Note: the PDK is modified. The flow below ran on ASAP7 with modified .lib files, in which the cells' delays, pin capacitances and power were randomly rescaled. The results are therefore not those of the original ASAP7. The other PDK files (.lef, .gds, wire RC) are unchanged.

--- config.mk ---
export PLATFORM = asap7
export DESIGN_NAME = fetch_unit
export DESIGN_NICKNAME = d
export VERILOG_FILES = /design/src/rtl/fetch_unit_pkg.sv /design/src/rtl/fetch_unit_program_counter.sv /design/src/rtl/fetch_unit.sv
export SDC_FILE = /design/constraint.sdc
export NUM_CORES = 1
export LEC_CHECK = 0
export CELL_PAD_IN_SITES_DETAIL_PLACEMENT = 1
export CELL_PAD_IN_SITES_GLOBAL_PLACEMENT = 1
export CORE_AREA = 2 2 9.5 9.7
export CORNER = TC
export DETAILED_ROUTE_END_ITERATION = 10
export DIE_AREA = 0 0 11.5 11.7
export DONT_BUFFER_PORTS = 1
export PLACE_DENSITY_LB_ADDON = 0.1
export SYNTH_ARGS = -nofsm -noshare
export SYNTH_HDL_FRONTEND = slang
export SYNTH_HIERARCHICAL = 1
export SYNTH_MINIMUM_KEEP_SIZE = 0
export SYNTH_SLANG_ARGS = --single-unit
export TC_NLDM_LIB_FILES = /design/modified/asap7sc7p5t_AO_RVT_TT_nldm_211120.lib /design/modified/asap7sc7p5t_INVBUF_RVT_TT_nldm_220122.lib /design/modified/asap7sc7p5t_OA_RVT_TT_nldm_211120.lib /design/modified/asap7sc7p5t_SIMPLE_RVT_TT_nldm_211120.lib /design/modified/asap7sc7p5t_SEQ_RVT_TT_nldm_220123.lib
--- constraint.sdc ---
# times in ps, capacitances in fF
create_clock -name clock -period 356 [get_ports clock]
set_input_delay 71.2 -clock clock [delete_from_list [all_inputs] [get_ports clock]]
set_output_delay 71.2 -clock clock [all_outputs]
set_load 1 [all_outputs]
--- src/rtl/fetch_unit_pkg.sv ---
`default_nettype none
// ============================================================================
// Module      : fetch_unit_pkg
// Description : Shared definitions for the fetch stage: default widths, reset
//               PC and the fetch FSM state encoding. Reused by decode and ROM.
// Revision    : 1.0 - initial release
// ============================================================================
package fetch_unit_pkg;

    localparam int unsigned     C_ADDR_WIDTH  = 8;
    localparam int unsigned     C_INSTR_WIDTH = 16;
    localparam logic [7:0]      C_RESET_PC    = 8'h00;

    // Fetch sequencing: one BOOT cycle after reset, then RUN until halted.
    typedef enum logic [1:0] {
        ST_BOOT   = 2'd0,
        ST_RUN    = 2'd1,
        ST_HALTED = 2'd2
    } fetch_state_t;

endpackage : fetch_unit_pkg
`default_nettype wire

--- src/rtl/fetch_unit_program_counter.sv ---
`default_nettype none
// ============================================================================
// Module      : fetch_unit_program_counter
// Description : Program counter for the fetch stage. Increments on a load,
//               takes the branch target on a redirect, and keeps a sticky flag
//               recording that an increment rolled over from all-ones to zero.
// Revision    : 1.0 - initial release
// ============================================================================
module fetch_unit_program_counter #(
    parameter int unsigned            ADDR_WIDTH = 8,
    parameter logic [ADDR_WIDTH-1:0]  RESET_PC   = '0
) (
    input  logic                  clk,
    input  logic                  rst_n,
    input  logic                  i_inc,
    input  logic                  i_redirect,
    input  logic [ADDR_WIDTH-1:0] i_target,
    output logic [ADDR_WIDTH-1:0] o_pc,
    output logic                  o_wrapped
);

    logic [ADDR_WIDTH-1:0] r_pc;
    logic                  r_wrapped;

    // PC update: redirect wins over increment; only an increment can wrap,
    // so a branch straight to address zero leaves the flag untouched.
    always_ff @(posedge clk or negedge rst_n) begin
        if (!rst_n) begin
            r_pc      <= RESET_PC;
            r_wrapped <= 1'b0;
        end else if (i_redirect) begin
            r_pc      <= i_target;
        end else if (i_inc) begin
            r_pc      <= r_pc + 1'b1;
            if (r_pc == {ADDR_WIDTH{1'b1}}) begin
                r_wrapped <= 1'b1;
            end
        end
    end

    assign o_pc      = r_pc;
    assign o_wrapped = r_wrapped;

endmodule : fetch_unit_program_counter
`default_nettype wire

--- src/rtl/fetch_unit.sv ---
`default_nettype none
// ============================================================================
// Module      : fetch_unit
// Description : Instruction fetch stage. Drives the ROM address from the PC,
//               captures the returned word into a valid/ready output register
//               for decode, and handles branch redirect, halt and PC wrap.
// Revision    : 1.0 - initial release
// ============================================================================
module fetch_unit
    import fetch_unit_pkg::*;
#(
    parameter int unsigned            ADDR_WIDTH  = C_ADDR_WIDTH,
    parameter int unsigned            INSTR_WIDTH = C_INSTR_WIDTH,
    parameter logic [ADDR_WIDTH-1:0]  RESET_PC    = ADDR_WIDTH'(C_RESET_PC)
) (
    input  logic                   clock,
    input  logic                   reset_n,
    output logic [ADDR_WIDTH-1:0]  rom_address,
    input  logic [INSTR_WIDTH-1:0] rom_data,
    input  logic                   branch_valid,
    input  logic [ADDR_WIDTH-1:0]  branch_target,
    input  logic                   halt,
    output logic                   instr_valid,
    input  logic                   instr_ready,
    output logic [INSTR_WIDTH-1:0] instr,
    output logic [ADDR_WIDTH-1:0]  instr_pc,
    output logic                   pc_wrapped
);

    fetch_state_t           r_state;
    fetch_state_t           w_state_next;
    logic                   w_load;
    logic                   w_redirect;
    logic [ADDR_WIDTH-1:0]  w_pc;

    logic                   r_instr_valid;
    logic [INSTR_WIDTH-1:0] r_instr;
    logic [ADDR_WIDTH-1:0]  r_instr_pc;

    fetch_unit_program_counter #(
        .ADDR_WIDTH (ADDR_WIDTH),
        .RESET_PC   (RESET_PC)
    ) u_pc (
        .clk        (clock),
        .rst_n      (reset_n),
        .i_inc      (w_load),
        .i_redirect (w_redirect),
        .i_target   (branch_target),
        .o_pc       (w_pc),
        .o_wrapped  (pc_wrapped)
    );

    // State register.
    always_ff @(posedge clock or negedge reset_n) begin
        if (!reset_n) begin
            r_state <= ST_BOOT;
        end else begin
            r_state <= w_state_next;
        end
    end

    // Next state plus load/redirect decisions. Branch and halt are ignored
    // in BOOT; a halt suppresses the load on the very edge it is seen.
    always_comb begin
        w_state_next = r_state;
        w_load       = 1'b0;
        w_redirect   = 1'b0;
        case (r_state)
            ST_BOOT: begin
                w_state_next = ST_RUN;
            end
            ST_RUN: begin
                w_redirect = branch_valid;
                w_load     = !branch_valid && !halt
                             && (!r_instr_valid || instr_ready);
                if (halt) begin
                    w_state_next = ST_HALTED;
                end
            end
            ST_HALTED: begin
                w_redirect = branch_valid;
                if (branch_valid && !halt) begin
                    w_state_next = ST_RUN;
                end
            end
            default: begin
                w_state_next = ST_BOOT;
            end
        endcase
    end

    // Output register: a redirect flushes even a stalled word, a load
    // replaces the word, a consume without a load empties the register.
    always_ff @(posedge clock or negedge reset_n) begin
        if (!reset_n) begin
            r_instr_valid <= 1'b0;
            r_instr       <= '0;
            r_instr_pc    <= '0;
        end else if (w_redirect) begin
            r_instr_valid <= 1'b0;
        end else if (w_load) begin
            r_instr_valid <= 1'b1;
            r_instr       <= rom_data;
            r_instr_pc    <= w_pc;
        end else if (r_instr_valid && instr_ready) begin
            r_instr_valid <= 1'b0;
        end
    end

    assign rom_address = w_pc;
    assign instr_valid = r_instr_valid;
    assign instr       = r_instr;
    assign instr_pc    = r_instr_pc;

endmodule : fetch_unit
`default_nettype wire

--- asap7_excerpts/config.mk ---
# Excerpt of asap7/config.mk
# A value set with ?= is a default, which the design's own settings replace.
export DONT_USE_CELLS          = *x1p*_ASAP7* *xp*_ASAP7*
export DONT_USE_CELLS          += SDF* ICG*
export IO_PLACER_H             ?= M4
export IO_PLACER_V             ?= M5
export PLACE_DENSITY ?= 0.60
export MIN_ROUTING_LAYER       ?= M2
export MIN_CLK_ROUTING_LAYER   ?= M4
export MAX_ROUTING_LAYER       ?= M7
--- asap7_excerpts/tech.lef ---
# Excerpt of asap7/lef/asap7_tech_1x_201209.lef
LAYER M1
  TYPE ROUTING ;
  DIRECTION VERTICAL ;
  PITCH 0.036 ;
  WIDTH 0.018 ;
END M1
LAYER M2
  TYPE ROUTING ;
  DIRECTION HORIZONTAL ;
  WIDTH 0.018 ;
  PITCH 0.045 0.036 ;
END M2
LAYER M3
  TYPE ROUTING ;
  DIRECTION VERTICAL ;
  PITCH 0.036 ;
  WIDTH 0.018 ;
END M3
LAYER M4
  TYPE ROUTING ;
  DIRECTION HORIZONTAL ;
  PITCH 0.048 ;
  WIDTH 0.024 ;
END M4
LAYER M5
  TYPE ROUTING ;
  DIRECTION VERTICAL ;
  PITCH 0.048 ;
  WIDTH 0.024 ;
END M5
LAYER M6
  TYPE ROUTING ;
  DIRECTION HORIZONTAL ;
  PITCH 0.064 ;
  WIDTH 0.032 ;
END M6
LAYER M7
  TYPE ROUTING ;
  DIRECTION VERTICAL ;
  PITCH 0.064 ;
  WIDTH 0.032 ;
  TYPE ROUTING ;
  DIRECTION VERTICAL ;
END M7
# Excerpt of asap7/lef/asap7sc7p5t_28_R_1x_220121a.lef
SITE asap7sc7p5t
  CLASS CORE ;
  SIZE 0.054 BY 0.270 ;
END asap7sc7p5t
--- asap7_excerpts/setRC.tcl ---
# Excerpt of asap7/setRC.tcl
# Resistance in kohm and capacitance in fF, per um of wire. Final timing uses extracted values instead.
set_layer_rc -layer M2 -resistance 4.62311E-02 -capacitance 1.84542E-01
set_layer_rc -layer M3 -resistance 3.63251E-02 -capacitance 1.53955E-01
set_layer_rc -layer M4 -resistance 2.03083E-02 -capacitance 1.89434E-01
set_layer_rc -layer M5 -resistance 1.93005E-02 -capacitance 1.71593E-01
set_layer_rc -layer M6 -resistance 1.18619E-02 -capacitance 1.76146E-01
set_layer_rc -layer M7 -resistance 1.25311E-02 -capacitance 1.47030E-01
set_wire_rc -signal -resistance 3.23151E-02 -capacitance 1.73323E-01
set_wire_rc -clock -resistance 5.13971E-02 -capacitance 1.44549E-01
--- asap7_excerpts/modified/cells.lib ---
/* modified .lib (not the original values) */
/* Excerpt of the modified library that the flow read. It holds, for a selection of cell families,
   the type with the most total area after synthesis. Some cells of the worst setup path after
   synthesis are included. Some of that path's arcs have their delay table, with only the index
   points near the path's slews and loads. Where several tables fit an arc's edges, the slowest sets
   its delay; tables that set no delay on this path are left out. The other tables are samples, cut
   to their first index points. Units and nominal conditions, the same in each file, are given once.
   Other cells, attributes and tables are omitted. */
/* /design/modified/asap7sc7p5t_AO_RVT_TT_nldm_211120.lib (modified) */
library (asap7sc7p5t_AO_RVT_TT_nldm_211120) {
  delay_model : table_lookup;
  capacitive_load_unit (1,ff);
  leakage_power_unit : "1pW";
  time_unit : "1ps";
  voltage_unit : "1V";
  nom_voltage : 0.7;
  lu_table_template (delay_template_7x7_x1) {
    variable_1 : input_net_transition;
    variable_2 : total_output_net_capacitance;
  }
  cell (AO21x1_ASAP7_75t_R) {
    area : 0.08748;
    leakage_power () {
      value : 186.853;
    }
    pin (Y) {
      direction : output;
      function : "(A1 * A2) + (B)";
      max_capacitance : 46.08;
      timing () {
        related_pin : "A1";
        timing_sense : positive_unate;
        timing_type : combinational;
        cell_rise (delay_template_7x7_x1) {
          index_1 ("5, 10, 20");
          index_2 ("0.72, 1.44, 2.88");
          values ( \
            "21.2039, 25.3657, 32.9281", \
            "22.6128, 26.7726, 34.3281", \
            "25.2009, 29.3651, 36.9359" \
          );
        }
      }
    }
    pin (A1) {
      direction : input;
      capacitance : 0.66167;
      rise_capacitance : 0.66167;
      fall_capacitance : 0.6515;
    }
    pin (A2) {
      direction : input;
      capacitance : 0.678324;
      rise_capacitance : 0.678324;
      fall_capacitance : 0.677836;
    }
    pin (B) {
      direction : input;
      capacitance : 0.679177;
      rise_capacitance : 0.671767;
      fall_capacitance : 0.679177;
    }
  }
}
/* /design/modified/asap7sc7p5t_INVBUF_RVT_TT_nldm_220122.lib (modified) */
library (asap7sc7p5t_INVBUF_RVT_TT_nldm_211120) {
  lu_table_template (delay_template_7x7_x1) {
    variable_1 : input_net_transition;
    variable_2 : total_output_net_capacitance;
  }
  cell (BUFx2_ASAP7_75t_R) {
    area : 0.0729;
    leakage_power () {
      value : 193.725;
    }
    pin (Y) {
      direction : output;
      function : "A";
      max_capacitance : 92.16;
    }
    pin (A) {
      direction : input;
      capacitance : 0.598392;
      rise_capacitance : 0.598392;
      fall_capacitance : 0.598338;
    }
  }
  cell (BUFx6f_ASAP7_75t_R) {
    area : 0.1458;
    pin (Y) {
      direction : output;
      function : "A";
      max_capacitance : 184.32;
      timing () {
        related_pin : "A";
        timing_sense : positive_unate;
        timing_type : combinational;
        cell_rise (delay_template_7x7_x1) {
          index_1 ("10, 20, 40");
          index_2 ("5.76, 11.52, 23.04");
          values ( \
            "16.3877, 20.0926, 27.0062", \
            "19.255, 22.9446, 29.852", \
            "23.6559, 27.386, 34.3279" \
          );
        }
      }
    }
    pin (A) {
      direction : input;
      capacitance : 1.34721;
      rise_capacitance : 1.34589;
      fall_capacitance : 1.34721;
    }
  }
  cell (INVx1_ASAP7_75t_R) {
    area : 0.04374;
    leakage_power () {
      value : 93.109;
    }
    pin (Y) {
      direction : output;
      function : "!A";
      max_capacitance : 46.08;
      timing () {
        related_pin : "A";
        timing_sense : negative_unate;
        timing_type : combinational;
        cell_fall (delay_template_7x7_x1) {
          index_1 ("5, 10, 20");
          index_2 ("2.88, 5.76, 11.52");
          values ( \
            "9.54701, 16.3693, 30.0341", \
            "10.8309, 17.6289, 31.2155", \
            "13.4332, 20.2188, 33.8713" \
          );
        }
      }
    }
    pin (A) {
      direction : input;
      capacitance : 0.694319;
      rise_capacitance : 0.694319;
      fall_capacitance : 0.694005;
    }
  }
}
/* /design/modified/asap7sc7p5t_OA_RVT_TT_nldm_211120.lib (modified) */
library (asap7sc7p5t_OA_RVT_TT_nldm_211120) {
  lu_table_template (delay_template_7x7_x1) {
    variable_1 : input_net_transition;
    variable_2 : total_output_net_capacitance;
  }
  power_lut_template (power_template_7x7_x1) {
    variable_1 : input_transition_time;
    variable_2 : total_output_net_capacitance;
  }
  cell (OA211x2_ASAP7_75t_R) {
    area : 0.11664;
    pin (Y) {
      direction : output;
      function : "(A1 * B * C) + (A2 * B * C)";
      max_capacitance : 92.16;
      timing () {
        related_pin : "C";
        timing_sense : positive_unate;
        timing_type : combinational;
        when : "(A1 * A2 * B)";
        cell_fall (delay_template_7x7_x1) {
          index_1 ("5, 10, 20");
          index_2 ("1.44, 2.88");
          values ( \
            "32.5651, 36.1334", \
            "34.0102, 37.5992", \
            "37.0515, 40.6367" \
          );
        }
      }
    }
    pin (A1) {
      direction : input;
      capacitance : 0.561306;
      rise_capacitance : 0.555591;
      fall_capacitance : 0.561306;
    }
    pin (A2) {
      direction : input;
      capacitance : 0.594444;
      rise_capacitance : 0.594149;
      fall_capacitance : 0.594444;
    }
    pin (B) {
      direction : input;
      capacitance : 0.452884;
      rise_capacitance : 0.452884;
      fall_capacitance : 0.445681;
    }
    pin (C) {
      direction : input;
      capacitance : 0.465122;
      rise_capacitance : 0.465122;
      fall_capacitance : 0.455234;
    }
  }
  cell (OA21x2_ASAP7_75t_R) {
    area : 0.10206;
    leakage_power () {
      value : 309.41;
    }
    pin (Y) {
      direction : output;
      function : "(A1 * B) + (A2 * B)";
      max_capacitance : 92.16;
      internal_power () {
        related_pin : "B";
        when : "(!A1 * A2)";
        rise_power (power_template_7x7_x1) {
          index_1 ("5, 10");
          index_2 ("1.44, 2.88");
          values ( \
            "0.109844, 0.115153", \
            "0.107503, 0.112651" \
          );
        }
      }
    }
    pin (A1) {
      direction : input;
      capacitance : 0.637887;
      rise_capacitance : 0.629217;
      fall_capacitance : 0.637887;
    }
    pin (A2) {
      direction : input;
      capacitance : 0.672625;
      rise_capacitance : 0.671513;
      fall_capacitance : 0.672625;
    }
    pin (B) {
      direction : input;
      capacitance : 0.658552;
      rise_capacitance : 0.658552;
      fall_capacitance : 0.649878;
    }
  }
}
/* /design/modified/asap7sc7p5t_SIMPLE_RVT_TT_nldm_211120.lib (modified) */
library (asap7sc7p5t_SIMPLE_RVT_TT_nldm_211120) {
  lu_table_template (delay_template_7x7_x1) {
    variable_1 : input_net_transition;
    variable_2 : total_output_net_capacitance;
  }
  power_lut_template (power_template_7x7_x1) {
    variable_1 : input_transition_time;
    variable_2 : total_output_net_capacitance;
  }
  cell (AND2x2_ASAP7_75t_R) {
    area : 0.08748;
    leakage_power () {
      value : 305.563;
    }
    pin (Y) {
      direction : output;
      function : "(A * B)";
      max_capacitance : 92.16;
    }
    pin (A) {
      direction : input;
      capacitance : 0.420494;
      rise_capacitance : 0.420494;
      fall_capacitance : 0.40899;
    }
    pin (B) {
      direction : input;
      capacitance : 0.4579;
      rise_capacitance : 0.457642;
      fall_capacitance : 0.4579;
    }
  }
  cell (AND5x2_ASAP7_75t_R) {
    area : 0.2916;
    pin (Y) {
      direction : output;
      function : "(A * B * C * D * E)";
      max_capacitance : 368.64;
      timing () {
        related_pin : "E";
        timing_sense : positive_unate;
        timing_type : combinational;
        cell_rise (delay_template_7x7_x1) {
          index_1 ("5, 10");
          index_2 ("5.76, 11.52, 23.04");
          values ( \
            "35.7485, 45.1727, 62.2954", \
            "36.5883, 46.0381, 63.1432" \
          );
        }
      }
    }
    pin (A) {
      direction : input;
      capacitance : 0.867751;
      rise_capacitance : 0.862657;
      fall_capacitance : 0.867751;
    }
    pin (B) {
      direction : input;
      capacitance : 0.825605;
      rise_capacitance : 0.825605;
      fall_capacitance : 0.795903;
    }
    pin (C) {
      direction : input;
      capacitance : 0.850702;
      rise_capacitance : 0.850702;
      fall_capacitance : 0.820427;
    }
    pin (D) {
      direction : input;
      capacitance : 0.824428;
      rise_capacitance : 0.824428;
      fall_capacitance : 0.788812;
    }
    pin (E) {
      direction : input;
      capacitance : 0.813393;
      rise_capacitance : 0.813393;
      fall_capacitance : 0.77917;
    }
  }
  cell (NAND2x1_ASAP7_75t_R) {
    area : 0.08748;
    leakage_power () {
      value : 112.22;
    }
    pin (Y) {
      direction : output;
      function : "(!A) + (!B)";
      max_capacitance : 46.08;
      timing () {
        related_pin : "A";
        timing_sense : negative_unate;
        timing_type : combinational;
        cell_rise (delay_template_7x7_x1) {
          index_1 ("5, 10");
          index_2 ("0.72, 1.44, 2.88");
          values ( \
            "7.47151, 9.60574, 13.7684", \
            "8.7066, 10.9109, 15.0597" \
          );
        }
      }
    }
    pin (A) {
      direction : input;
      capacitance : 1.04959;
      rise_capacitance : 1.04959;
      fall_capacitance : 1.01121;
    }
    pin (B) {
      direction : input;
      capacitance : 1.04975;
      rise_capacitance : 1.04817;
      fall_capacitance : 1.04975;
    }
  }
  cell (NOR2x2_ASAP7_75t_R) {
    area : 0.1458;
    leakage_power () {
      value : 343.023;
    }
    pin (Y) {
      direction : output;
      function : "(!A * !B)";
      max_capacitance : 92.16;
      timing () {
        related_pin : "A";
        timing_sense : negative_unate;
        timing_type : combinational;
        cell_rise (delay_template_7x7_x1) {
          index_1 ("5, 10");
          index_2 ("1.44, 2.88, 5.76");
          values ( \
            "9.80172, 12.8079, 18.7225", \
            "11.3692, 14.3948, 20.339" \
          );
        }
      }
    }
    pin (A) {
      direction : input;
      capacitance : 2.31695;
      rise_capacitance : 2.23517;
      fall_capacitance : 2.31695;
    }
    pin (B) {
      direction : input;
      capacitance : 2.461;
      rise_capacitance : 2.461;
      fall_capacitance : 2.45222;
    }
  }
  cell (OR3x1_ASAP7_75t_R) {
    area : 0.08748;
    pin (Y) {
      direction : output;
      function : "(A) + (B) + (C)";
      max_capacitance : 46.08;
      timing () {
        related_pin : "C";
        timing_sense : positive_unate;
        timing_type : combinational;
        cell_fall (delay_template_7x7_x1) {
          index_1 ("20, 40");
          index_2 ("1.44, 2.88");
          values ( \
            "34.7543, 40.6799", \
            "38.4776, 44.4442" \
          );
        }
      }
    }
    pin (A) {
      direction : input;
      capacitance : 0.544188;
      rise_capacitance : 0.544188;
      fall_capacitance : 0.542259;
    }
    pin (B) {
      direction : input;
      capacitance : 0.508817;
      rise_capacitance : 0.498404;
      fall_capacitance : 0.508817;
    }
    pin (C) {
      direction : input;
      capacitance : 0.50908;
      rise_capacitance : 0.497695;
      fall_capacitance : 0.50908;
    }
  }
  cell (OR5x1_ASAP7_75t_R) {
    area : 0.11664;
    leakage_power () {
      value : 84.5043;
    }
    pin (Y) {
      direction : output;
      function : "(A) + (B) + (C) + (D) + (E)";
      max_capacitance : 46.08;
      internal_power () {
        related_pin : "E";
        rise_power (power_template_7x7_x1) {
          index_1 ("5, 10, 20");
          index_2 ("0.72, 1.44");
          values ( \
            "0.0871661, 0.0906163", \
            "0.0855262, 0.0888367", \
            "0.082014, 0.0844217" \
          );
        }
      }
    }
    pin (A) {
      direction : input;
      capacitance : 0.475328;
      rise_capacitance : 0.475328;
      fall_capacitance : 0.474073;
    }
    pin (B) {
      direction : input;
      capacitance : 0.432094;
      rise_capacitance : 0.421504;
      fall_capacitance : 0.432094;
    }
    pin (C) {
      direction : input;
      capacitance : 0.430566;
      rise_capacitance : 0.419672;
      fall_capacitance : 0.430566;
    }
    pin (D) {
      direction : input;
      capacitance : 0.431145;
      rise_capacitance : 0.420478;
      fall_capacitance : 0.431145;
    }
    pin (E) {
      direction : input;
      capacitance : 0.465468;
      rise_capacitance : 0.454028;
      fall_capacitance : 0.465468;
    }
  }
  cell (TIEHIx1_ASAP7_75t_R) {
    area : 0.04374;
    leakage_power () {
      value : 0.955748;
    }
    pin (H) {
      direction : output;
      function : "1";
    }
  }
  cell (XNOR2x2_ASAP7_75t_R) {
    area : 0.16038;
    leakage_power () {
      value : 465.978;
    }
    pin (Y) {
      direction : output;
      function : "(A * B) + (!A * !B)";
      max_capacitance : 92.16;
      timing () {
        related_pin : "A";
        timing_sense : positive_unate;
        timing_type : combinational;
        when : "B";
        cell_rise (delay_template_7x7_x1) {
          index_1 ("5, 10, 20");
          index_2 ("1.44, 2.88, 5.76");
          values ( \
            "20.3331, 23.7646, 29.6576", \
            "21.4052, 24.8363, 30.7304", \
            "23.4927, 26.9123, 32.7846" \
          );
        }
      }
    }
    pin (A) {
      direction : input;
      capacitance : 1.03101;
      rise_capacitance : 1.0265;
      fall_capacitance : 1.03101;
    }
    pin (B) {
      direction : input;
      capacitance : 0.996769;
      rise_capacitance : 0.996769;
      fall_capacitance : 0.885916;
    }
  }
}
/* /design/modified/asap7sc7p5t_SEQ_RVT_TT_nldm_220123.lib (modified) */
library (asap7sc7p5t_SEQ_RVT_TT_nldm_220123) {
  lu_table_template (delay_template_7x7) {
    variable_1 : input_net_transition;
    variable_2 : total_output_net_capacitance;
  }
  power_lut_template (passive_power_template_7x1) {
    variable_1 : input_transition_time;
  }
  cell (DFFASRHQNx1_ASAP7_75t_R) {
    area : 0.37908;
    leakage_power () {
      value : 395.32;
    }
    pin (QN) {
      direction : output;
      function : "IQN";
      max_capacitance : 46.08;
      timing () {
        related_pin : "CLK";
        timing_sense : non_unate;
        timing_type : rising_edge;
        cell_rise (delay_template_7x7) {
          index_1 ("5, 10, 20");
          index_2 ("1.44, 2.88, 5.76");
          values ( \
            "64.3788, 74.1018, 90.1839", \
            "66.343, 76.0727, 92.1558", \
            "70.1879, 79.907, 95.9846" \
          );
        }
      }
    }
    pin (CLK) {
      direction : input;
      capacitance : 0.615656;
      rise_capacitance : 0.615656;
      fall_capacitance : 0.613258;
      internal_power () {
        when : "(!D * !RESETN * !SETN * !QN)";
        rise_power (passive_power_template_7x1) {
          index_1 ("5, 10, 20");
          values ( \
            "0.157538, 0.155824, 0.152945" \
          );
        }
      }
    }
    pin (D) {
      direction : input;
      capacitance : 0.747033;
      rise_capacitance : 0.747033;
      fall_capacitance : 0.743144;
    }
    pin (RESETN) {
      direction : input;
      capacitance : 0.983921;
      rise_capacitance : 0.983921;
      fall_capacitance : 0.980641;
    }
    pin (SETN) {
      direction : input;
      capacitance : 1.43567;
      rise_capacitance : 1.43273;
      fall_capacitance : 1.43567;
    }
    ff (IQN,IQNN) {
      clear : "!SETN";
      clocked_on : "CLK";
      next_state : "!D";
      preset : "!RESETN";
    }
  }
}
Results with the modified .lib:
---- Use of the excerpt's cells after synthesis ----
instances and area
  cell type         number  area of all instances (µm²)
  DFFASRHQNx1       36      13.647
  OR5x1             24      2.799
  OA21x2            26      2.654
  INVx1             40      1.750
  AO21x1            10      0.875
  XNOR2x2           4       0.642
  AND2x2            5       0.437
  BUFx2             6       0.437
  BUFx6f            3       0.437
  AND5x2            1       0.292
  NAND2x1           3       0.262
  OR3x1             3       0.262
  NOR2x2            1       0.146
  OA211x2           1       0.117
  TIEHIx1           2       0.087
  other types (13)  17      1.910
  total             182     26.754

---- Cell delays on the worst setup path before layout ----
No wires, ideal clock.
launch
  kind .................................... reg-to-reg
  launch clock arrival .................... 0.0 ps
arc by arc
  cell type    timing arc  edge in and out  slew at the input (ps)  load (fF)  cell delay (ps)  output arrival (ps)
  DFFASRHQNx1  CLK to QN   rise to rise     0.0                     3.39       75.0             75.0
  OR2x2        A to Y      rise to rise     49.6                    0.81       30.3             105.3
  AND5x2       E to Y      rise to rise     9.8                     6.50       37.8             143.0
  BUFx6f       A to Y      rise to rise     27.8                    8.41       22.7             165.7
  INVx1        A to Y      rise to fall     14.8                    3.31       13.1             178.8
  OR4x1        B to Y      fall to fall     18.1                    2.19       44.6             223.4
  OR3x1        C to Y      fall to fall     24.4                    1.50       35.8             259.2
  OA211x2      C to Y      fall to fall     17.9                    0.74       34.7             293.9
end of the path
  data arrival time ....................... 293.9 ps
  required time ........................... 346.2 ps
  slack ................................... 52.3 ps

Results with the modified .lib:
==> reports/results.tsv <==
metric	value	unit
final WL	655	um
H-tree lvl count	2	
setup TNS	0	ps
most used cell, CP	AO21x1	
total CTS buffers	5	
placed cells	261	
antenna-violating nets left	0	
Starting Density	49.6	%
Rows	27	
Clock Tree Buf Depth	2	
Crit path required time	385	ps
run status	complete, no violations	
vias	1854	
setup skew after layout	5.85	ps
RSZ-0062 raised after global routing	false	
power per cell area	14800	mW/mm2
DRT iter0 DRCs	29	
Syn Inst Count	182	
register share of total power	35.9	%
post_cts resized	0	
NumNets Final	244	
synthesized area per cell	0.147	um2
RePlAce Congestion	0.539	
Core Area	53.9	um2
CTS tree	built	
Combinational Power Share	49.2	%
number of global-route vias before repair	1842	
Syn Std Cell Area	26.8	um2
Final Critical Period	292	ps
first-pass GRT wire length	1010	um
Layout area overhead	10.4	%
setup violators final	0	
die height	11.7	um
Buffers on Ports	0	
largest net degree at the start of global routing	37	
synthesis warning total	33	
fin util	54.7	%
fraction of registers with async set/reset	100	%
critical path arrival	321	ps
setup bufs post-CTS	0	
Min-Delay Path Class	in -> reg	
overall routing resource usage	5.93	%
die width	11.5	um
Final Hold Fails	0	
Top FF cell, synth	DFFASRHQNx1	
most numerous cell in the Yosys netlist	INVx1	
CP peak stage delay	105	ps
DRT Pass-1 Iters	4	
post-layout worst setup margin	64.2	ps
Final period util	82.0	%
Leakage	0.0256	uW
maximum vdd drop	2.99	mV
CP Class	reg -> reg	
Sw Ratio	50.0	%
top cells by area, synth	DFFASRHQNx1 51%, OR5x1 10%, OA21x2 9.9%	
Net Sw Power	218	uW
CP startpoint kind	register	
critical path cell sequence	INVx2, AND5x2, BUFx3, AO21x1, AND3x1, AO21x1	
die area	135	um2
sequential fraction of the synthesis area	51.0	%
synth cell count leaders	40 x INVx1, 36 x DFFASRHQNx1, 26 x OA21x2	
share of the synthesized area in the top cell type	51.0	%
synthesis-stage register bit count	36	
Place WS	64.8	ps
fin cells	269	
Int Power	218	uW
clk sinks	36	
clk slew on worst S/H paths	36	ps
slowest cell on the critical path	DFFASRHQNx1	
antenna cells	0	
CP top delay family	flip-flops	
Slew HR	43.9	%
fmax	3.43	GHz
Vias per Instance	6.89	
clock latency at the later pin of the worst-skew pair	48	ps
largest fanout on the critical path	27	
Cell variety after synth	28	
GRT overflow	0	
clock root cell	BUFx2	
drt wl/cell	2.43	um
post-synth top area cell	DFFASRHQNx1	
drt drc	0	
Max-Cap Viols	0	
clock share of power	14.9	%
Worst-Margin Slew	180	ps
crit end category	register	
max-slew violation count	0	
I/O pins	63	
share of cells above drive strength 1	25.1	%
Post-DP HPWL	496	um
Crit path buffers/inverters	2	
worst hold slack	17.8	ps
==> metrics by stage <==
step / total power, uW / area (um2)
after floorplan: 345 / 28.2
after global placement: 366 / 28.9
after detailed placement: 373 / 28.9
after CTS: 440 / 29.5
after global routing: 460 / 29.5
final: 437 / 29.5
==> per-layer routing <==
metal / vias to the layer above / track usage, % / wire length [um]
M2: 1026 / 10.5 / 203
M5: 0 / 2.84 / 53
M1: 650 / - / -
M6: 0 / 0 / 0
M4: 42 / 4.06 / 89
M7: - / 0 / 0
M3: 136 / 11.9 / 308
==> registers in the layout (all words and copies together) (netlist names) <==
name and count:
instr 16, instr_pc 8, instr_valid 1, r_state 2
u_pc/o_pc 8, u_pc/o_wrapped 1
==> cells in the final DEF (no fill, tap or decap), drive strengths merged, types with 4 or more instances in the layout <==
cell       synthesis  layout
XNOR2              4       4
BUF               11       9
TIEHI              2      36
AO21              10      10
AND2               5       5
OA21              26      26
DFFASRHQN         36      36
OR5               24      24
INV               41      42
==> timing repair <==
item                       4_1_cts  5_1_grt
hold buffers                     1        0
hold endpoints to repair        36        0
setup endpoints to repair        0        0
==> final cells by class <==
cell class	count	area [um2]
Sequential cell	36	13.6
Inverter	41	1.81
Clock buffer	6	0.467
Clock inverter	1	0.0729
Timing Repair Buffer	3	0.248
Tie cell	36	1.57
Fill cell	390	24.4
Tap cell	54	1.57
Multi-Input combinational cell	92	10.1
==> power groups by stage <==
| stage | sequential (uW) | combinational, uW | clock, uW |
|---|---|---|---|
| after floorplan | 151 | 194 | 0 |
| after global placement | 158 | 207 | 0 |
| after detailed placement | 160 | 213 | 0 |
| after CTS | 157 | 218 | 65.1 |
| after global routing | 161 | 229 | 69.0 |
| final | 157 | 215 | 65.0 |
==> path summary, 6_finish.rpt <==
| path | start | end | slack, ps | cells after the start |
|---|---|---|---|---|
| max | r_state[0]$_DFFE_PN0P_ | u_pc/o_pc[1]$_DFFE_PN0P_ | 64 | 6 |
| min | branch_target[4] | u_pc/o_pc[4]$_DFFE_PN0P_ | 18 | 1 |
| max reg2reg | r_state[0]$_DFFE_PN0P_ | u_pc/o_pc[1]$_DFFE_PN0P_ | 64 | 6 |
| min reg2reg | u_pc/o_wrapped$_DFFE_PN0P_ | u_pc/o_wrapped$_DFFE_PN0P_ | 58 | 1 |
| max in group asynchronous | reset_n | instr_pc[0]$_DFFE_PN0P_ | 270 | 1 |
| min in group asynchronous | reset_n | instr[11]$_DFFE_PN0P_ | 41 | 1 |
==> logic make-up after synthesis <==
| group | Yosys count | share of synthesized area, % |
|---|---|---|
| buf+inv | 52 | 10.8 |
| simple gates | 47 | 19.9 |
| compound gates | 40 | 15.0 |
| flops | 36 | 51.0 |
| xor+xnor | 5 | 3.00 |
| other cells | 2 | 0.327 |
No activity file was read; power rests on OpenSTA's default activity.
